===== config.mk =====
export PLATFORM = asap7
export DESIGN_NAME = ctrl_pipe_flat
export DESIGN_NICKNAME = d
export VERILOG_FILES = /design/src/rtl/ctrl_pipe_pkg.sv /design/src/rtl/ctrl_pipe_if.sv /design/src/rtl/ctrl_pipe_hazard_unit.sv /design/src/rtl/ctrl_pipe.sv /design/src/flat_wrapper.sv
export SDC_FILE = /design/constraint.sdc
export NUM_CORES = 1
export LEC_CHECK = 0
export BUFFER_PORTS_ARGS = -buffer_cell BUFx4_ASAP7_75t_R
export CORE_MARGIN = 1.5
export CORE_UTILIZATION = 50
export CORNER = TC
export DETAILED_ROUTE_END_ITERATION = 10
export PLACE_DENSITY = 0.87
export SETUP_SLACK_MARGIN = 40.0
export SLEW_MARGIN = 20
export SYNTH_ARGS = -nofsm -noshare
export SYNTH_HDL_FRONTEND = slang
export SYNTH_SLANG_ARGS = --single-unit

===== constraint.sdc =====
# times in ps, capacitances in fF
create_clock -name clk -period 470 [get_ports clk]
set_input_delay 23.5 -clock clk [delete_from_list [all_inputs] [get_ports clk]]
set_output_delay 23.5 -clock clk [all_outputs]
set_load 0.5 [all_outputs]

===== src/rtl/ctrl_pipe_pkg.sv =====
// Shared encodings and stage-bundle types for the control pipeline.
// Register addresses and ALUControl stay outside the structs so their widths follow module parameters.
package pipe_ctrl_pkg;

    typedef enum logic [1:0] {
        RES_ALU = 2'b00,
        RES_MEM = 2'b01,
        RES_PC4 = 2'b10
    } res_src_e;

    typedef enum logic [1:0] {
        FWD_RF = 2'b00,
        FWD_W  = 2'b01,
        FWD_M  = 2'b10
    } fwd_e;

    typedef struct packed {
        logic       reg_write;
        logic [1:0] result_src;
        logic       mem_write;
        logic       jump;
        logic       branch;
        logic       alu_src;
    } ctrl_e_t;

    typedef struct packed {
        logic       reg_write;
        logic [1:0] result_src;
        logic       mem_write;
    } ctrl_m_t;

    typedef struct packed {
        logic       reg_write;
        logic [1:0] result_src;
    } ctrl_w_t;

endpackage


===== src/rtl/ctrl_pipe_if.sv =====
// Decode-control inputs and pipeline/hazard outputs of ctrl_pipe, bundled as one interface.
interface ctrl_pipe_if #(
    parameter int unsigned REG_ADDR_W = 5,
    parameter int unsigned ALUCTRL_W  = 3
);
    logic                  RegWriteD, MemWriteD, JumpD, BranchD, ALUSrcD;
    logic [1:0]            ResultSrcD;
    logic [ALUCTRL_W-1:0]  ALUControlD;
    logic [REG_ADDR_W-1:0] Rs1D, Rs2D, RdD;
    logic                  ZeroE;

    logic [ALUCTRL_W-1:0]  ALUControlE;
    logic                  ALUSrcE;
    logic                  PCSrcE;
    logic                  MemWriteM, RegWriteM;
    logic [REG_ADDR_W-1:0] RdM;
    logic                  RegWriteW;
    logic [1:0]            ResultSrcW;
    logic [REG_ADDR_W-1:0] RdW;
    logic [1:0]            ForwardAE, ForwardBE;
    logic                  StallF, StallD, FlushD, FlushE;

    modport slave (
        input  RegWriteD, MemWriteD, JumpD, BranchD, ALUSrcD, ResultSrcD,
               ALUControlD, Rs1D, Rs2D, RdD, ZeroE,
        output ALUControlE, ALUSrcE, PCSrcE, MemWriteM, RegWriteM, RdM,
               RegWriteW, ResultSrcW, RdW, ForwardAE, ForwardBE,
               StallF, StallD, FlushD, FlushE
    );

    modport master (
        output RegWriteD, MemWriteD, JumpD, BranchD, ALUSrcD, ResultSrcD,
               ALUControlD, Rs1D, Rs2D, RdD, ZeroE,
        input  ALUControlE, ALUSrcE, PCSrcE, MemWriteM, RegWriteM, RdM,
               RegWriteW, ResultSrcW, RdW, ForwardAE, ForwardBE,
               StallF, StallD, FlushD, FlushE
    );
endinterface


===== src/rtl/ctrl_pipe_hazard_unit.sv =====
// Combinational hazard resolution: operand forwarding, load-use stall and branch/jump flush.
module hazard_unit
    import pipe_ctrl_pkg::*;
#(
    parameter int unsigned REG_ADDR_W = 5
) (
    input  logic [REG_ADDR_W-1:0] rs1_d,
    input  logic [REG_ADDR_W-1:0] rs2_d,
    input  logic [REG_ADDR_W-1:0] rs1_e,
    input  logic [REG_ADDR_W-1:0] rs2_e,
    input  logic [REG_ADDR_W-1:0] rd_e,
    input  logic [1:0]            result_src_e,
    input  logic                  pcsrc_e,
    input  logic                  reg_write_m,
    input  logic [REG_ADDR_W-1:0] rd_m,
    input  logic                  reg_write_w,
    input  logic [REG_ADDR_W-1:0] rd_w,
    output logic [1:0]            forward_ae,
    output logic [1:0]            forward_be,
    output logic                  stall_f,
    output logic                  stall_d,
    output logic                  flush_d,
    output logic                  flush_e
);
    fwd_e fwd_a, fwd_b;
    logic lw_stall;

    // MEM result is younger than WB, so it wins when both match.
    always_comb begin
        fwd_a = FWD_RF;
        if (rs1_e != '0 && reg_write_m && rd_m == rs1_e)
            fwd_a = FWD_M;
        else if (rs1_e != '0 && reg_write_w && rd_w == rs1_e)
            fwd_a = FWD_W;

        fwd_b = FWD_RF;
        if (rs2_e != '0 && reg_write_m && rd_m == rs2_e)
            fwd_b = FWD_M;
        else if (rs2_e != '0 && reg_write_w && rd_w == rs2_e)
            fwd_b = FWD_W;
    end

    assign forward_ae = fwd_a;
    assign forward_be = fwd_b;

    // A taken branch squashes the dependent instruction anyway, so it cancels the stall.
    assign lw_stall = (result_src_e == RES_MEM) && (rd_e != '0)
                   && ((rd_e == rs1_d) || (rd_e == rs2_d)) && !pcsrc_e;

    assign stall_f = lw_stall;
    assign stall_d = lw_stall;
    assign flush_d = pcsrc_e;
    assign flush_e = lw_stall | pcsrc_e;

endmodule


===== src/rtl/ctrl_pipe.sv =====
// Decode control carried through ID/EX, EX/MEM and MEM/WB, with hazard outputs for the datapath.
module ctrl_pipe
    import pipe_ctrl_pkg::*;
#(
    parameter int unsigned REG_ADDR_W = 5,
    parameter int unsigned ALUCTRL_W  = 3
) (
    input  logic        clk,
    input  logic        reset_n,
    ctrl_pipe_if.slave  pipe
);
    ctrl_e_t               ctrl_d, ctrl_e;
    logic [ALUCTRL_W-1:0]  alu_control_e;
    logic [REG_ADDR_W-1:0] rs1_e, rs2_e, rd_e;
    ctrl_m_t               ctrl_m;
    logic [REG_ADDR_W-1:0] rd_m;
    ctrl_w_t               ctrl_w;
    logic [REG_ADDR_W-1:0] rd_w;
    logic                  pcsrc_e;
    logic                  flush_e;

    assign ctrl_d = '{reg_write:  pipe.RegWriteD,
                      result_src: pipe.ResultSrcD,
                      mem_write:  pipe.MemWriteD,
                      jump:       pipe.JumpD,
                      branch:     pipe.BranchD,
                      alu_src:    pipe.ALUSrcD};

    always_ff @(posedge clk or negedge reset_n) begin
        if (!reset_n) begin
            ctrl_e        <= '0;
            alu_control_e <= '0;
            rs1_e         <= '0;
            rs2_e         <= '0;
            rd_e          <= '0;
        end else if (flush_e) begin
            ctrl_e        <= '0;
            alu_control_e <= '0;
            rs1_e         <= '0;
            rs2_e         <= '0;
            rd_e          <= '0;
        end else begin
            ctrl_e        <= ctrl_d;
            alu_control_e <= pipe.ALUControlD;
            rs1_e         <= pipe.Rs1D;
            rs2_e         <= pipe.Rs2D;
            rd_e          <= pipe.RdD;
        end
    end

    always_ff @(posedge clk or negedge reset_n) begin
        if (!reset_n) begin
            ctrl_m <= '0;
            rd_m   <= '0;
            ctrl_w <= '0;
            rd_w   <= '0;
        end else begin
            ctrl_m <= '{reg_write:  ctrl_e.reg_write,
                        result_src: ctrl_e.result_src,
                        mem_write:  ctrl_e.mem_write};
            rd_m   <= rd_e;
            ctrl_w <= '{reg_write:  ctrl_m.reg_write,
                        result_src: ctrl_m.result_src};
            rd_w   <= rd_m;
        end
    end

    assign pcsrc_e = (ctrl_e.branch & pipe.ZeroE) | ctrl_e.jump;

    hazard_unit #(
        .REG_ADDR_W (REG_ADDR_W)
    ) u_hazard (
        .rs1_d        (pipe.Rs1D),
        .rs2_d        (pipe.Rs2D),
        .rs1_e        (rs1_e),
        .rs2_e        (rs2_e),
        .rd_e         (rd_e),
        .result_src_e (ctrl_e.result_src),
        .pcsrc_e      (pcsrc_e),
        .reg_write_m  (ctrl_m.reg_write),
        .rd_m         (rd_m),
        .reg_write_w  (ctrl_w.reg_write),
        .rd_w         (rd_w),
        .forward_ae   (pipe.ForwardAE),
        .forward_be   (pipe.ForwardBE),
        .stall_f      (pipe.StallF),
        .stall_d      (pipe.StallD),
        .flush_d      (pipe.FlushD),
        .flush_e      (flush_e)
    );

    assign pipe.FlushE      = flush_e;
    assign pipe.PCSrcE      = pcsrc_e;
    assign pipe.ALUControlE = alu_control_e;
    assign pipe.ALUSrcE     = ctrl_e.alu_src;
    assign pipe.MemWriteM   = ctrl_m.mem_write;
    assign pipe.RegWriteM   = ctrl_m.reg_write;
    assign pipe.RdM         = rd_m;
    assign pipe.RegWriteW   = ctrl_w.reg_write;
    assign pipe.ResultSrcW  = ctrl_w.result_src;
    assign pipe.RdW         = rd_w;

endmodule


===== src/flat_wrapper.sv =====
// flat-port wrapper written by rule: the top's interface ports become plain ports
module ctrl_pipe_flat import pipe_ctrl_pkg::*;
#(
    parameter int unsigned REG_ADDR_W = 5,
    parameter int unsigned ALUCTRL_W  = 3
)
  (clk, reset_n, pipe_RegWriteD, pipe_MemWriteD, pipe_JumpD, pipe_BranchD, pipe_ALUSrcD, pipe_ResultSrcD, pipe_ALUControlD, pipe_Rs1D, pipe_Rs2D, pipe_RdD, pipe_ZeroE, pipe_ALUControlE, pipe_ALUSrcE, pipe_PCSrcE, pipe_MemWriteM, pipe_RegWriteM, pipe_RdM, pipe_RegWriteW, pipe_ResultSrcW, pipe_RdW, pipe_ForwardAE, pipe_ForwardBE, pipe_StallF, pipe_StallD, pipe_FlushD, pipe_FlushE);
  ctrl_pipe_if #(.REG_ADDR_W(REG_ADDR_W), .ALUCTRL_W(ALUCTRL_W)) pipe_i ();
  input  logic clk;
  input  logic reset_n;
  input wire logic [$bits(pipe_i.RegWriteD)-1:0] pipe_RegWriteD;
  input wire logic [$bits(pipe_i.MemWriteD)-1:0] pipe_MemWriteD;
  input wire logic [$bits(pipe_i.JumpD)-1:0] pipe_JumpD;
  input wire logic [$bits(pipe_i.BranchD)-1:0] pipe_BranchD;
  input wire logic [$bits(pipe_i.ALUSrcD)-1:0] pipe_ALUSrcD;
  input wire logic [$bits(pipe_i.ResultSrcD)-1:0] pipe_ResultSrcD;
  input wire logic [$bits(pipe_i.ALUControlD)-1:0] pipe_ALUControlD;
  input wire logic [$bits(pipe_i.Rs1D)-1:0] pipe_Rs1D;
  input wire logic [$bits(pipe_i.Rs2D)-1:0] pipe_Rs2D;
  input wire logic [$bits(pipe_i.RdD)-1:0] pipe_RdD;
  input wire logic [$bits(pipe_i.ZeroE)-1:0] pipe_ZeroE;
  output wire logic [$bits(pipe_i.ALUControlE)-1:0] pipe_ALUControlE;
  output wire logic [$bits(pipe_i.ALUSrcE)-1:0] pipe_ALUSrcE;
  output wire logic [$bits(pipe_i.PCSrcE)-1:0] pipe_PCSrcE;
  output wire logic [$bits(pipe_i.MemWriteM)-1:0] pipe_MemWriteM;
  output wire logic [$bits(pipe_i.RegWriteM)-1:0] pipe_RegWriteM;
  output wire logic [$bits(pipe_i.RdM)-1:0] pipe_RdM;
  output wire logic [$bits(pipe_i.RegWriteW)-1:0] pipe_RegWriteW;
  output wire logic [$bits(pipe_i.ResultSrcW)-1:0] pipe_ResultSrcW;
  output wire logic [$bits(pipe_i.RdW)-1:0] pipe_RdW;
  output wire logic [$bits(pipe_i.ForwardAE)-1:0] pipe_ForwardAE;
  output wire logic [$bits(pipe_i.ForwardBE)-1:0] pipe_ForwardBE;
  output wire logic [$bits(pipe_i.StallF)-1:0] pipe_StallF;
  output wire logic [$bits(pipe_i.StallD)-1:0] pipe_StallD;
  output wire logic [$bits(pipe_i.FlushD)-1:0] pipe_FlushD;
  output wire logic [$bits(pipe_i.FlushE)-1:0] pipe_FlushE;
  assign pipe_i.RegWriteD = pipe_RegWriteD;
  assign pipe_i.MemWriteD = pipe_MemWriteD;
  assign pipe_i.JumpD = pipe_JumpD;
  assign pipe_i.BranchD = pipe_BranchD;
  assign pipe_i.ALUSrcD = pipe_ALUSrcD;
  assign pipe_i.ResultSrcD = pipe_ResultSrcD;
  assign pipe_i.ALUControlD = pipe_ALUControlD;
  assign pipe_i.Rs1D = pipe_Rs1D;
  assign pipe_i.Rs2D = pipe_Rs2D;
  assign pipe_i.RdD = pipe_RdD;
  assign pipe_i.ZeroE = pipe_ZeroE;
  assign pipe_ALUControlE = pipe_i.ALUControlE;
  assign pipe_ALUSrcE = pipe_i.ALUSrcE;
  assign pipe_PCSrcE = pipe_i.PCSrcE;
  assign pipe_MemWriteM = pipe_i.MemWriteM;
  assign pipe_RegWriteM = pipe_i.RegWriteM;
  assign pipe_RdM = pipe_i.RdM;
  assign pipe_RegWriteW = pipe_i.RegWriteW;
  assign pipe_ResultSrcW = pipe_i.ResultSrcW;
  assign pipe_RdW = pipe_i.RdW;
  assign pipe_ForwardAE = pipe_i.ForwardAE;
  assign pipe_ForwardBE = pipe_i.ForwardBE;
  assign pipe_StallF = pipe_i.StallF;
  assign pipe_StallD = pipe_i.StallD;
  assign pipe_FlushD = pipe_i.FlushD;
  assign pipe_FlushE = pipe_i.FlushE;
  ctrl_pipe #(.REG_ADDR_W(REG_ADDR_W), .ALUCTRL_W(ALUCTRL_W)) u_core (.clk(clk), .reset_n(reset_n), .pipe(pipe_i));
endmodule

==> results_dict.tcl, run 1 <==
set metrics [dict create \
    run_status "finished clean" \
    portBuffers 55 \
    start_util_pct 51.8 \
    avgSynthCellArea_um2 0.176 \
    crit_fanout 27 \
    worstPathArrival_ps 350 \
    antenna_cells 0 \
    slowest_delay_ps 98 \
    final_nets 287 \
    vias 1726 \
    drt-m2-wl_um 150 \
    setup_viol 0 \
    cts_buffers 5 \
    min_from "pipe_RegWriteD" \
    clock-root-buffer "BUFx2" \
    vdd.ir_drop.worst_uv 1830 \
    via_per_inst 5.50 \
    die_h_um 10.5 \
    worst-slew-pin-transition_ps 179 \
    max_slew_margin_pct 44.2 \
    die_x_um 10.5 \
    boundaryPins 56 \
    grt_overflow 0 \
    reg2reg_slack_ps 164 \
    fmax_ghz 2.67 \
    clkTransAtPathRegs_ps 38 \
    rsz0062_at_grt "no" \
    ys_warn_count 1 \
    gp_congestion 0.506 \
    layout_common_cells "BUFx4 (55), DFFASRHQNx1 (42), TIEHIx1 (42)" \
    grt_pass1_wl_um 774 \
    p_leak_nw 24.1 \
    setup_tns_ps 0 \
    hold_path.class "in -> reg" \
    die-area_um2 111 \
    synthToLayoutAreaGrowth_pct 32.1 \
    ys_types 18 \
    hold_path_end "u_core.ctrl_e[6]" \
    drv_cap 0 \
    netlist_area_um2 28.3 \
    wl_m4_um 53 \
    drt_iter0_markers 78 \
    core_area_um2 54.7 \
    period_share_pct 79.6 \
    wl_per_cell_um 1.52 \
    drt_wl_total_um 478 \
    wl_m3_um 251 \
    period_needed_ps 374 \
    grt_max_degree 43 \
    hpwl_um 385 \
    h-tree-depth 2 \
    fin_skew_ps 4.53 \
    fin_total_pwr_mw 0.225 \
    finalMaxSlewViolations 0 \
    hold_viol 0 \
    worstHoldPathCells 2 \
    worstPathRequired_ps 447 \
    powerDensity_mw_per_mm2 6000 \
    final_common_cell "BUFx4" \
    drc 0 \
    drt-pass1-iter-count 4 \
    grt_pass1_vias 1674 \
    crit_slowest_cell "OR4x1" \
    cts_tree "done" \
    clockBufferDepth 2 \
    timing.rr.start "u_core.ctrl_e[1]" \
    cts_sinks 42 \
    start_kind "register" \
    ys_ff_latch 42 \
    crit_chain "OA21x2 -> INVx4 -> OR4x1 -> NOR2x1 -> BUFx4" \
    r2r_cells 4 \
    rows 27 \
    grt.total_usage_pct 5.53 \
    ant_nets 0 \
    synth_cells 161 \
    path_class "reg -> out" \
    r2r_end "u_core.rs2_e[1]" \
    post-cts-setup-buffers 0 \
    clk_latency_ps 54 \
    ys_seq_area_share_pct 56.2 \
    fill_cells 283 \
    drive_gt1_share_pct 48.5 \
    cp-end-kind "output port" \
]
[through the flow]
stage	hold WS [ps]	cell area, µm²	util (%)	instances	setup WS, ps
floorplan	2.34	30.1	-	202	215
finish	4.59	37.4	68.4	314	96.0
CTS	2.95	37.3	68.1	312	94.9
global placement	46.2	36.3	66.3	302	170
global route	0.0365	37.4	68.4	314	78.8
detailed placement	46.5	36.3	66.3	302	162
[state kept, by name (all words and copies together) (netlist names), 2 cells and up]
name / cells
u_core.ctrl_e: 6
u_core.ctrl_m: 2
u_core.pipe.ALUControlE: 3
u_core.pipe.RdM: 5
u_core.pipe.RdW: 5
u_core.pipe.ResultSrcW: 2
u_core.rd_e: 5
u_core.rs1_e: 5
u_core.rs2_e: 5
[per-layer routing]
metal,share of wire (%),track usage (%)
M4,11,2.56
M3,53,11.8
M6,0,0
M2,31,9.93
M5,5.0,2.68
M7,0,0
[cell type report]
class / instances / area [µm²] / share of cell area, %
clock buffer: 7 / 0.744 / 1.99
clock inverter: 1 / 0.0875 / 0.234
inverter: 36 / 1.63 / 4.36
multi-input combinational: 73 / 9.71 / 26.0
sequential: 42 / 15.9 / 42.6
tap: 54 / 1.57 / 4.21
tie: 42 / 1.84 / 4.91
timing repair buffer: 59 / 5.90 / 15.8
[worst max path at each step]
stage                     depth (start not counted)        startpoint           to
after floorplan                                   6    u_core.rd_e[2]  pipe_StallF
after global routing                              5  u_core.ctrl_e[1]  pipe_StallF
after detailed placement                          5  u_core.ctrl_e[1]  pipe_StallF
final                                             5  u_core.ctrl_e[1]  pipe_StallF
after CTS                                         5  u_core.ctrl_e[1]  pipe_StallF
after global placement                            5  u_core.ctrl_e[1]  pipe_StallD
[Yosys cell counts]
cell | number | area [µm²]
DFFASRHQNx1 | 42 | 15.9
OA21x2 | 1 | 0.102
XOR2x2 | 10 | 1.60
AND2x4 | 1 | 0.146
INVx1 | 34 | 1.49
TIEHIx1 | 1 | 0.0437
BUFx6f | 5 | 0.729
AND4x1 | 2 | 0.204
OA211x2 | 25 | 2.92
OAI21x1 | 1 | 0.117
XNOR2x2 | 20 | 3.21
BUFx2 | 4 | 0.292
OR5x1 | 2 | 0.233
AND5x1 | 5 | 0.583
INVx2 | 1 | 0.0583
NOR2x1 | 1 | 0.0875
OR4x1 | 5 | 0.510
INVx4 | 1 | 0.0875
[report_power, final]
| part | total (mW) | switching [mW] | internal, mW |
|---|---|---|---|
| sequential | 0.0996 | 0.00911 | 0.0905 |
| combinational | 0.0636 | 0.0225 | 0.0410 |
| clock | 0.0615 | 0.0336 | 0.0279 |
[worst max-delay path: cells and delay by family, from the launching register on]
kind / cells / cell delay, ps
buffers and inverters: 2 / 46
AOI/OAI and AO/OA: 1 / 57
and+or+nand+nor: 2 / 127
DFF: 1 / 61
[logic make-up after synthesis]
kind of cell	count (synthesis)	synth area share, %
compound gates	27	11.1
xor+xnor	30	17.0
buf+inv	45	9.37
flops	42	56.2
other cells	1	0.154
simple gates	16	6.23
[timing repair]
item	4_1_cts	5_1_grt
hold buffers	2	2
endpoints found under the setup margin	0	0
gates resized for setup	0	0
endpoints found under the hold margin	42	2
No activity file was read; power rests on OpenSTA's default activity.
==> run 2: changes to the inputs <==
==> constraint.sdc (replaced) <==
# times in ps, capacitances in fF
create_clock -name clk -period 360 [get_ports clk]
set_input_delay 18 -clock clk [delete_from_list [all_inputs] [get_ports clk]]
set_output_delay 18 -clock clk [all_outputs]
set_load 0.5 [all_outputs]
==> results_dict.tcl, run 2 (synthesized netlist as in run 1, its figures left out) <==
set metrics [dict create \
    p_leak_nw 27.2 \
    gp_congestion 0.525 \
    path_class "reg -> out" \
    finalMaxSlewViolations 0 \
    cts_sinks 42 \
    die_x_um 10.5 \
    clockBufferDepth 2 \
    drive_gt1_share_pct 54.5 \
    drc 0 \
    grt.total_usage_pct 5.80 \
    layout_common_cells "BUFx4 (52), DFFASRHQNx1 (42), TIEHIx1 (42)" \
    powerDensity_mw_per_mm2 7300 \
    start_kind "register" \
    setup_viol 0 \
    wl_per_cell_um 1.50 \
    largest_reg_flops 6 \
    crit_chain "XNOR2x2 -> OR5x1 -> AND2x6 -> OAI21x1 -> BUFx4f" \
    portBuffers 55 \
    fmax_ghz 3.16 \
    run_status "finished clean" \
    period_needed_ps 317 \
    final_common_cell "BUFx4" \
    grt_overflow 0 \
    wl_m3_um 281 \
    max_slew_margin_pct 43.6 \
    start_util_pct 51.8 \
    crit_start "u_core.rd_e[3]" \
    clk_latency_ps 55 \
    grt_max_degree 43 \
    clock-root-buffer "BUFx2" \
    final_nets 317 \
    period_share_pct 88.0 \
    cp-end-kind "output port" \
    drt-m2-wl_um 159 \
    drt-pass1-iter-count 4 \
    via_per_inst 5.59 \
    crit_family "simple AND/OR/NAND/NOR gates" \
    min_from "pipe_Rs2D[2]" \
    fin_skew_ps 5.78 \
    hpwl_um 391 \
    slowest_delay_ps 78 \
    grt_pass1_vias 1807 \
    synthToLayoutAreaGrowth_pct 40.5 \
    hold_path.class "in -> reg" \
    setup_tns_ps 0 \
    core_area_um2 54.7 \
    vdd.ir_drop.worst_uv 1830 \
    wl_m4_um 50 \
    seqCellArea_um2 15.9 \
    timing.rr.start "u_core.rd_e[3]" \
    rows 27 \
    reg2reg_slack_ps 84 \
    crit_slowest_cell "DFFASRHQNx1" \
    vias 1924 \
    boundaryPins 56 \
    clkTransAtPathRegs_ps 37 \
    worstPathRequired_ps 342 \
    post-place-ws_ps 87.4 \
    worst-slew-pin-transition_ps 181 \
    die_h_um 10.5 \
    hold_viol 0 \
    drt_wl_total_um 517 \
    drv_cap 0 \
    worstPathArrival_ps 299 \
    cts_tree "done" \
    fill_cells 241 \
    grt_pass1_wl_um 821 \
    ant_nets 0 \
    antenna_cells 0 \
    cts_buffers 5 \
    largest-register "u_core.ctrl_e" \
    worst-path-buf-inv 1 \
    die-area_um2 111 \
    multi_input_area_um2 9.96 \
    h-tree-depth 2 \
    crit_fanout 4 \
    rsz0062_at_grt "yes" \
    fin_ws_ps 43.2 \
    drt_iter0_markers 48 \
]
==> run 2: changes by cell type in the layout (fill, tap and decap cells not counted), moves of 2 or more <==
cell and delta:
BUFx4 -3, BUFx2 +22, BUFx4f +2, BUFx3 +7, INVx3 +2
==> run 2: per-layer routing <==
metal	GRT usage, %	vias up
M2	10.1	1021
M7	0	-
M1	-	738
M3	12.8	131
M5	3.02	2
M6	0	0
M4	2.37	32
==> run 2: worst paths after layout <==
path	cells after the start	endpoint
setup reg to reg	5	u_core.rd_e[4]
max in group asynchronous	3	u_core.ctrl_e[2]
hold / removal	2	u_core.rs2_e[2]
min in group asynchronous	3	u_core.pipe.RdW[2]
hold reg to reg	1	u_core.pipe.MemWriteM
setup / recovery	5	pipe_FlushE
==> run 2: layout make-up <==
type	instances	area share, %
clock inverter	2	0.366
clock buffer	6	1.36
inverter	36	4.10
timing repair buffer	88	20.6
sequential	42	40.0
multi-input combinational	74	25.0
tap	54	3.96
tie	42	4.62
==> run 2: per-stage QoR <==
stage,util [%],instances,area (µm²),hold WS [ps],total power [mW]
floorplan,-,202,30.1,-3.16,0.191
global placement,66.6,304,36.5,40.1,0.216
detailed placement,66.6,304,36.5,40.0,0.217
CTS,70.5,330,38.6,0.00942,0.288
global route,72.7,344,39.8,0.646,0.300
finish,72.7,344,39.8,3.77,0.291
==> run 2: timing repair <==
| item | 4_1_cts | 5_1_grt |
|---|---|---|
| hold buffers | 16 | 10 |
| endpoints found under the hold margin | 56 | 10 |
| gates cloned | 1 | 0 |
| endpoints found under the setup margin | 3 | 3 |
| setup buffers | 1 | 4 |
| gates resized for setup | 2 | 5 |
| pin swaps | 1 | 4 |
==> run 2: power breakdown <==
| group | total [mW] | switching [mW] | internal, mW |
|---|---|---|---|
| sequential | 0.130 | 0.0116 | 0.118 |
| combinational | 0.0918 | 0.0321 | 0.0597 |
| clock | 0.0689 | 0.0432 | 0.0257 |
